### config.mk
export PLATFORM = asap7
export DESIGN_NAME = tile_fifo_mc
export DESIGN_NICKNAME = d
export VERILOG_FILES = /design/src/rtl/tile_fifo_mc.sv
export SDC_FILE = /design/constraint.sdc
export NUM_CORES = 2
export LEC_CHECK = 0
export ABC_AREA = 1
export BUFFER_PORTS_ARGS = -buffer_cell BUFx2_ASAP7_75t_R
export CAP_MARGIN = 40
export CORE_MARGIN = 1
export CORE_UTILIZATION = 54
export CORNER = BC
export DETAILED_ROUTE_END_ITERATION = 10
export GPL_TIMING_DRIVEN = 0
export PLACE_DENSITY = 0.79
export SLEW_MARGIN = 20
export SYNTH_ARGS = -nofsm -noshare
export SYNTH_HDL_FRONTEND = slang
export SYNTH_SLANG_ARGS = --single-unit
export TNS_END_PERCENT = 10
### constraint.sdc
# times in ps, capacitances in fF
create_clock -name clk -period 230 [get_ports clk]
set_input_delay 11.5 -clock clk [delete_from_list [all_inputs] [get_ports clk]]
set_output_delay 11.5 -clock clk [all_outputs]
set_load 0.5 [all_outputs]
### src/rtl/tile_fifo_mc.sv
`default_nettype none
// ============================================================================
// Module   : tile_fifo_mc
// Brief    : Multi-lane tile FIFO between the tile loader and the array
//            feeders. Each lane is an independent first-word-fall-through
//            queue of whole tiles with an occupancy count, an almost-full
//            flag and a synchronous per-lane flush.
// Revision : 1.0 - initial release
// ============================================================================
module tile_fifo_mc #(
    parameter  int WIDTH     = 16,
    parameter  int ELEMS     = 16,
    parameter  int DEPTH     = 4,
    parameter  int NUM_CH    = 2,
    parameter  int AF_THRESH = DEPTH - 1,
    localparam int TW        = WIDTH * ELEMS,
    localparam int CW        = $clog2(DEPTH + 1)
) (
    input  logic                 clk,
    input  logic                 reset_n,
    input  logic [NUM_CH-1:0]    flush,
    input  logic [NUM_CH-1:0]    in_valid,
    output logic [NUM_CH-1:0]    in_ready,
    input  logic [NUM_CH*TW-1:0] in_data,
    output logic [NUM_CH-1:0]    out_valid,
    input  logic [NUM_CH-1:0]    out_ready,
    output logic [NUM_CH*TW-1:0] out_data,
    output logic [NUM_CH*CW-1:0] count,
    output logic [NUM_CH-1:0]    almost_full
);

    localparam int             c_ptr_w = $clog2(DEPTH);
    localparam logic [CW-1:0]  c_full  = CW'(DEPTH);
    localparam logic [CW-1:0]  c_af    = CW'(AF_THRESH);
    localparam logic [c_ptr_w-1:0] c_last = c_ptr_w'(DEPTH - 1);

    for (genvar c = 0; c < NUM_CH; c++) begin : g_lane
        logic [TW-1:0]      r_mem [DEPTH];
        logic [c_ptr_w-1:0] r_rd_ptr;
        logic [c_ptr_w-1:0] r_wr_ptr;
        logic [CW-1:0]      r_cnt;

        logic               w_in_ready;
        logic               w_out_valid;
        logic               w_push;
        logic               w_pop;
        logic [c_ptr_w-1:0] w_rd_next;
        logic [c_ptr_w-1:0] w_wr_next;

        // Handshake status comes only from registered occupancy, so a full
        // lane refuses a push even if it is being popped this cycle.
        assign w_in_ready  = (r_cnt != c_full);
        assign w_out_valid = (r_cnt != '0);
        assign w_push      = in_valid[c] & w_in_ready;
        assign w_pop       = out_valid[c] & out_ready[c];

        // Explicit wrap so that non-power-of-two depths work.
        assign w_rd_next = (r_rd_ptr == c_last) ? '0 : r_rd_ptr + c_ptr_w'(1);
        assign w_wr_next = (r_wr_ptr == c_last) ? '0 : r_wr_ptr + c_ptr_w'(1);

        // Pointer and occupancy update; flush wins over push and pop.
        always_ff @(posedge clk or negedge reset_n) begin
            if (!reset_n) begin
                r_rd_ptr <= '0;
                r_wr_ptr <= '0;
                r_cnt    <= '0;
            end else if (flush[c]) begin
                r_rd_ptr <= '0;
                r_wr_ptr <= '0;
                r_cnt    <= '0;
            end else begin
                if (w_push) begin
                    r_wr_ptr <= w_wr_next;
                end
                if (w_pop) begin
                    r_rd_ptr <= w_rd_next;
                end
                if (w_push && !w_pop) begin
                    r_cnt <= r_cnt + CW'(1);
                end else if (w_pop && !w_push) begin
                    r_cnt <= r_cnt - CW'(1);
                end
            end
        end

        // Tile storage is data only and carries no reset.
        always_ff @(posedge clk) begin
            if (w_push && !flush[c]) begin
                r_mem[r_wr_ptr] <= in_data[c*TW +: TW];
            end
        end

        assign in_ready[c]              = w_in_ready;
        assign out_valid[c]             = w_out_valid;
        assign out_data[c*TW +: TW]     = w_out_valid ? r_mem[r_rd_ptr] : '0;
        assign count[c*CW +: CW]        = r_cnt;
        assign almost_full[c]           = (r_cnt >= c_af);
    end

endmodule
`default_nettype wire

## Word-level counts from Yosys, hierarchy flattened

Memory sizes are Yosys's and may differ from the RTL's.
Index checks and enable logic that the tools add are counted.

- Flip-flop bits (word level): 14
- Bits in writable memories: 2,048
- Memories kept: 2

- Add/subtract/negate cells: 8
- Order comparisons: 2
- Equal/unequal tests: 6
- Mux-type cells: 24
- Bitwise logic cells: 4
- Reduce and logical (&&, ||, !) cells: 20

Memories:

| memory | depth | bits a word | read ports | clocked after Yosys merged registers in | wr ports | line | source |
|---|---|---|---|---|---|---|---|
| g_lane[0].r_mem | 4 | 256 | 1 | 0 | 1 | 38 | `logic [TW-1:0] r_mem [DEPTH];` |
| g_lane[1].r_mem | 4 | 256 | 1 | 0 | 1 | 38 |  |

Operators by type and width:

| operator | number |
|---|---|
| 2-to-1 mux 256 bit | 2 |
| 2-to-1 mux 2 bit | 12 |
| 2-to-1 mux 3 bit | 6 |
| nonzero test 3 bit | 4 |
| adder 2 x 1 -> 2 bit (second input constant) | 4 |
| equality test 2 bit (second input constant) | 4 |
| nonzero test 2 bit | 4 |
| adder 3 x 1 -> 3 bit (second input constant) | 2 |
| >= comparator 3 x 2 -> 1 bit (second input constant) | 2 |
| logical AND 1 bit | 6 |
| logical NOT 1 bit | 6 |
| != test 3 bit (second input constant) | 2 |
| subtractor 3 x 1 -> 3 bit (second input constant) | 2 |
| bitwise AND 1 bit | 4 |
| 2-to-1 mux 1 bit | 4 |

## Logic depth before layout (Yosys ltp)

- Depth after elaboration: 7
- Mapped depth: 9
- Gate-level depth less buffers: 8

## Least setup slack after synthesis

OpenSTA, ideal clock, no wires.

- Kind: reg2reg
- Start point: register g_lane[0].r_cnt[0]
- End point: memory g_lane[0].r_mem[3][221] (netlist bit)
- Library setup time: 15.1 ps
- Arrival: 212.5 ps
- Setup slack: 2.5 ps
- Cell stages (with the launch flop): 9
- Buffers on the path: 3
- Cells stage by stage: DFFASRHQNx1 > NAND2x1 > OAI21x1 > OR4x1 > BUFx2 > BUFx2 > BUFx3 > NAND2x1 > OA21x2

- Cells in the longest elaborated chain, start to end: 5

Ends and longest elaborated chain:

| item | line | source |
|---|---|---|
| start: declaration | 41 | `logic [CW-1:0] r_cnt;` |
| start signal: assignment | 79 | `r_cnt <= r_cnt + CW'(1);` |
| start signal: assignment | 81 | `r_cnt <= r_cnt - CW'(1);` |
| != test 3 bit | 52 | `assign w_in_ready = (r_cnt != c_full);` |
| bitwise AND 1 bit | 54 | `assign w_push = in_valid[c] & w_in_ready;` |
| logical AND 1 bit | 88 | `if (w_push && !flush[c]) begin` |
| 2-to-1 mux 1 bit | 88 |  |
| 2-to-1 mux 1 bit (implied by the code) | 89 | `r_mem[r_wr_ptr] <= in_data[c*TW +: TW];` |
| end: declaration | 38 |  |

Every way passes these cells.

## Worst setup path in the final report

- Start point: register g_lane[1].r_rd_ptr[1]
- End point: output port out_data[398]

- Cells in the longest elaborated chain, start to end: 2

Ends and longest elaborated chain:

| item | line | source |
|---|---|---|
| start: declaration | 39 | `logic [c_ptr_w-1:0] r_rd_ptr;` |
| start signal: assignment | 76 | `r_rd_ptr <= w_rd_next;` |
| memory (4 x 256 bit) | n/a |  |
| 2-to-1 mux 256 bit | 95 | `assign out_data[c*TW +: TW] = w_out_valid ? r_mem[r_rd_ptr] : '0;` |
| end: declaration | 27 | `output logic [NUM_CH*TW-1:0] out_data,` |

Every way passes these cells.

==> results.json <==
{
  "grt_pass1_vias": 101354,
  "rsz0062_at_grt": "yes",
  "path_clk_slew_ps": 26,
  "worst_pin_slew_ps": 72.7,
  "failed_checks": "hold timing, setup timing",
  "m4_usage": 0.0690,
  "grt_pass1_wl_mm": 58.3,
  "status": "finished, violations left",
  "postSynthAreaPerCell_um2": 0.134,
  "power.leakage_nw": 1080,
  "p_comb_frac": 0.425,
  "use_m3": 0.355,
  "worstPathArrival_ps": 292,
  "die-area_um2": 2600,
  "grtUsagem2": 0.374,
  "synth_cell_types": 26,
  "die_w_um": 51.0,
  "maxCapViolations": 0,
  "globalRouteOverflowTotal": 0,
  "p_seq_frac": 0.405,
  "drt_iter0_drc": 2532,
  "ant_nets": 0,
  "clock_latency_ps": 89,
  "min_path_type": "in2reg",
  "cpPeakStageDelay_ps": 40,
  "clock_skew_ps": 13.3,
  "synth_warnings": 1,
  "fin_hold_ws_ps": -0.0803,
  "setup_viol": 2560,
  "ys_seq_area_frac": 0.465,
  "crit_type": "reg2out",
  "cp_num_cells": 9,
  "hpwl_mm": 26.6,
  "p_int_mw": 48.3,
  "crit_family": "buffers and inverters",
  "power.net_switching_mw": 23.5,
  "slowest_stage": "DFFASRHQNx1",
  "rrSetupSlack_ps": -68,
  "worstSetupStartpointType": "flip-flop",
  "dr.pass1.iters": 6,
  "vias_per_cell": 8.09,
  "synth_comb_area_leader": "compound AO/OA/AOI/OAI gates",
  "drive_gt1_frac": 0.439,
  "required_ps": 219,
  "crit_buf_inv": 6,
  "rr_endpoint": "g_lane[1].r_mem[3][218]",
  "core.rowCount": 181,
  "fin_crit_ps": 304,
  "tritoncts": "built",
  "swShare": 0.327,
  "drv_slew": 0,
  "syn_area_um2": 1300,
  "syn_inst": 9682,
  "synth_simple_gate_area_share": 0.142,
  "grt.busiest_layer": "M2",
  "critPathLaunch": "g_lane[1].r_rd_ptr[1]",
  "portBuffers": 1042,
  "end_kind": "output port",
  "p_per_area_nw_per_um2": 41600,
  "routed_wl_mm": 44.1,
  "coreArea_um2": 2390,
  "gp_congestion": 0.604,
  "maxSlewHeadroom": 0.773,
  "start_util": 0.542,
  "htree_num_levels": 3,
  "grt_max_degree": 28,
  "synth_fa_ha_area_frac": 0,
  "avgRoutedWirePerCell_um": 2.98,
  "io_pins": 1044,
  "die_y_um": 51.0,
  "finalPower_mw": 71.8,
  "clock_path_buffers": 3,
  "rr_worst_depth": 10,
  "cp_cell_sequence": "BUFx3, INVx4, BUFx12f, BUFx3, BUFx4f, AO21x1, AO21x1, AOI21x1, BUFx2",
  "ir_drop_v": 0.0266,
  "fin_nets": 14778,
  "cp_max_fo": 10,
  "r2r-start": "g_lane[1].r_cnt[1]",
  "power_frac_clock": 0.170,
  "synthXorXnorAreaFrac": 0.000124,
  "endpoint": "out_data[398]",
  "areaGrowthSynthToFinish_pct": 33.1,
  "diodes": 0,
  "setup_slack_ps": -73.7,
  "drc": 0,
  "fmax_mhz": 3290,
  "grt_use_total": 0.177,
  "ys_ff_latch": 2062,
  "pre_cts_ws_ps": -46.1,
  "root_buffer": "BUFx16f",
  "synth_compound_area_frac": 0.339,
  "hold_viol_final": 1,
  "fin_crit_sh": 1.32,
  "cts.sinks": 2062,
  "dr_total_vias": 119721,
  "cts_made_buffers": 103
}
==> worst min-delay path, cell delays in order <==
cell	delay (ps)
BUFx2	10
BUFx2	12
BUFx2	12
BUFx2	12
BUFx2	13
BUFx2	16
AO21x1	16
==> how the worst min path moves through the flow <==
stage,startpoint,to,slack (ps),cells after the start
after floorplan,reset_n,g_lane[0].r_cnt[0],-5,0
after global placement,reset_n,g_lane[1].r_cnt[0],22,1
after detailed placement,reset_n,g_lane[1].r_cnt[0],22,1
after CTS,in_data[280],g_lane[1].r_mem[1][24],-73,2
after global routing,in_data[18],g_lane[0].r_mem[2][18],-1,7
final,in_data[382],g_lane[1].r_mem[0][126],-0.08,7
==> repair_timing <==
item,CTS,global route
setup buffers,13,54
pin swaps,15,75
endpoints found under the setup margin,2556,2567
endpoints found under the hold margin,2076,810
gates cloned,13,41
hold buffers,2282,1016
gates resized for setup,564,446
==> Yosys cell counts <==
cell | instances | area share
NOR2x1 | 1291 | 0.087
INVx2 | 2 | 0.000090
NAND2x1 | 789 | 0.053
BUFx3 | 130 | 0.0088
TIEHIx1 | 1 | 0.000034
BUFx6f | 12 | 0.0014
XOR2x2 | 1 | 0.00012
AND2x2 | 5 | 0.00034
AND3x1 | 8 | 0.00054
AOI211x1 | 1 | 0.00014
BUFx2 | 653 | 0.037
BUFx4f | 59 | 0.0053
AOI21x1 | 772 | 0.070
OR4x1 | 1 | 0.000079
AO21x1 | 3078 | 0.21
OAI22x1 | 2 | 0.00023
NAND2x2 | 3 | 0.00034
DFFASRHQNx1 | 14 | 0.0041
INVx1 | 27 | 0.00091
OR2x2 | 1 | 0.000068
NAND3x1 | 1 | 0.00012
DFFHQNx1 | 2048 | 0.46
OR3x1 | 2 | 0.00014
OAI21x1 | 8 | 0.00072
OA211x2 | 1 | 0.000090
OA21x2 | 772 | 0.061
==> power groups by stage <==
stage / clock [mW] / combinational (mW) / sequential, mW
floorplan: 0 / 19.8 / 28.9
global placement: 0 / 25.8 / 29.2
detailed placement: 0 / 26.0 / 29.3
CTS: 12.1 / 27.8 / 28.8
global route: 12.5 / 31.3 / 29.3
finish: 12.2 / 30.5 / 29.1
==> per-layer routing <==
layer,wire (µm),share of wire
M7,15,0.00034
M6,56,0.0013
M5,2760,0.063
M4,7060,0.16
M3,21500,0.49
M2,12700,0.29
==> state kept, by name, summed over array words and instances, names as in the netlist <==
signal           flops
g_lane.r_mem      2048
g_lane.r_cnt         6
g_lane.r_rd_ptr      4
g_lane.r_wr_ptr      4
==> cells in the final DEF, fill, tap and decap left out, types with 5 or more instances in the layout <==
cell type and count:
BUFx6f 124, BUFx12f 79, INVx3 14, DFFASRHQNx1 14
OAI21x1 8, BUFx12 13, NOR2x1 1290, INVx5 7
DFFHQNx1 2048, BUFx4f 141, AO21x1 3078, NAND2x1 788
TIEHIx1 14, AND2x2 5, AND3x1 8, BUFx2 4547
BUFx24 103, OA21x2 772, BUFx16f 9, AOI21x1 772
BUFx4 7, BUFx3 445, INVx1 21
==> cell type report <==
cell class / instances / area, µm²
inverter: 29 / 1.57
clock inverter: 32 / 5.19
buffer: 851 / 87.7
clock buffer: 157 / 54.1
timing repair buffer: 4460 / 336
timing repair inverter: 1 / 0.117
tie: 14 / 0.612
fill: 9063 / 666
tap: 453 / 13.2
multi-input combinational: 6736 / 624
sequential: 2062 / 603
==> logic make-up (layout without fill, tap and decap cells) <==
group,Yosys count,in the layout
and+or+nand+nor,2101,2101
AOI/OAI and AO/OA,4634,4634
xor gates and xnor gates,1,1
other,1,14
DFF,2062,2062
buffers and inverters,883,5530
==> through the flow <==
stage               area (µm²)  std cells  hold slack [ps]   util  setup TNS [ps]
CTS                       1630      13687            -73.0  0.680          -99998
detailed placement        1390      11190             21.9  0.579          -63837
global placement          1390      11190             22.0  0.579          -58192
global route              1720      14795            -1.06  0.721         -134957
finish                    1720      14795          -0.0803  0.721         -108059
floorplan                 1300       9695            -5.40      -               0
No activity file was read; power rests on OpenSTA's default activity.
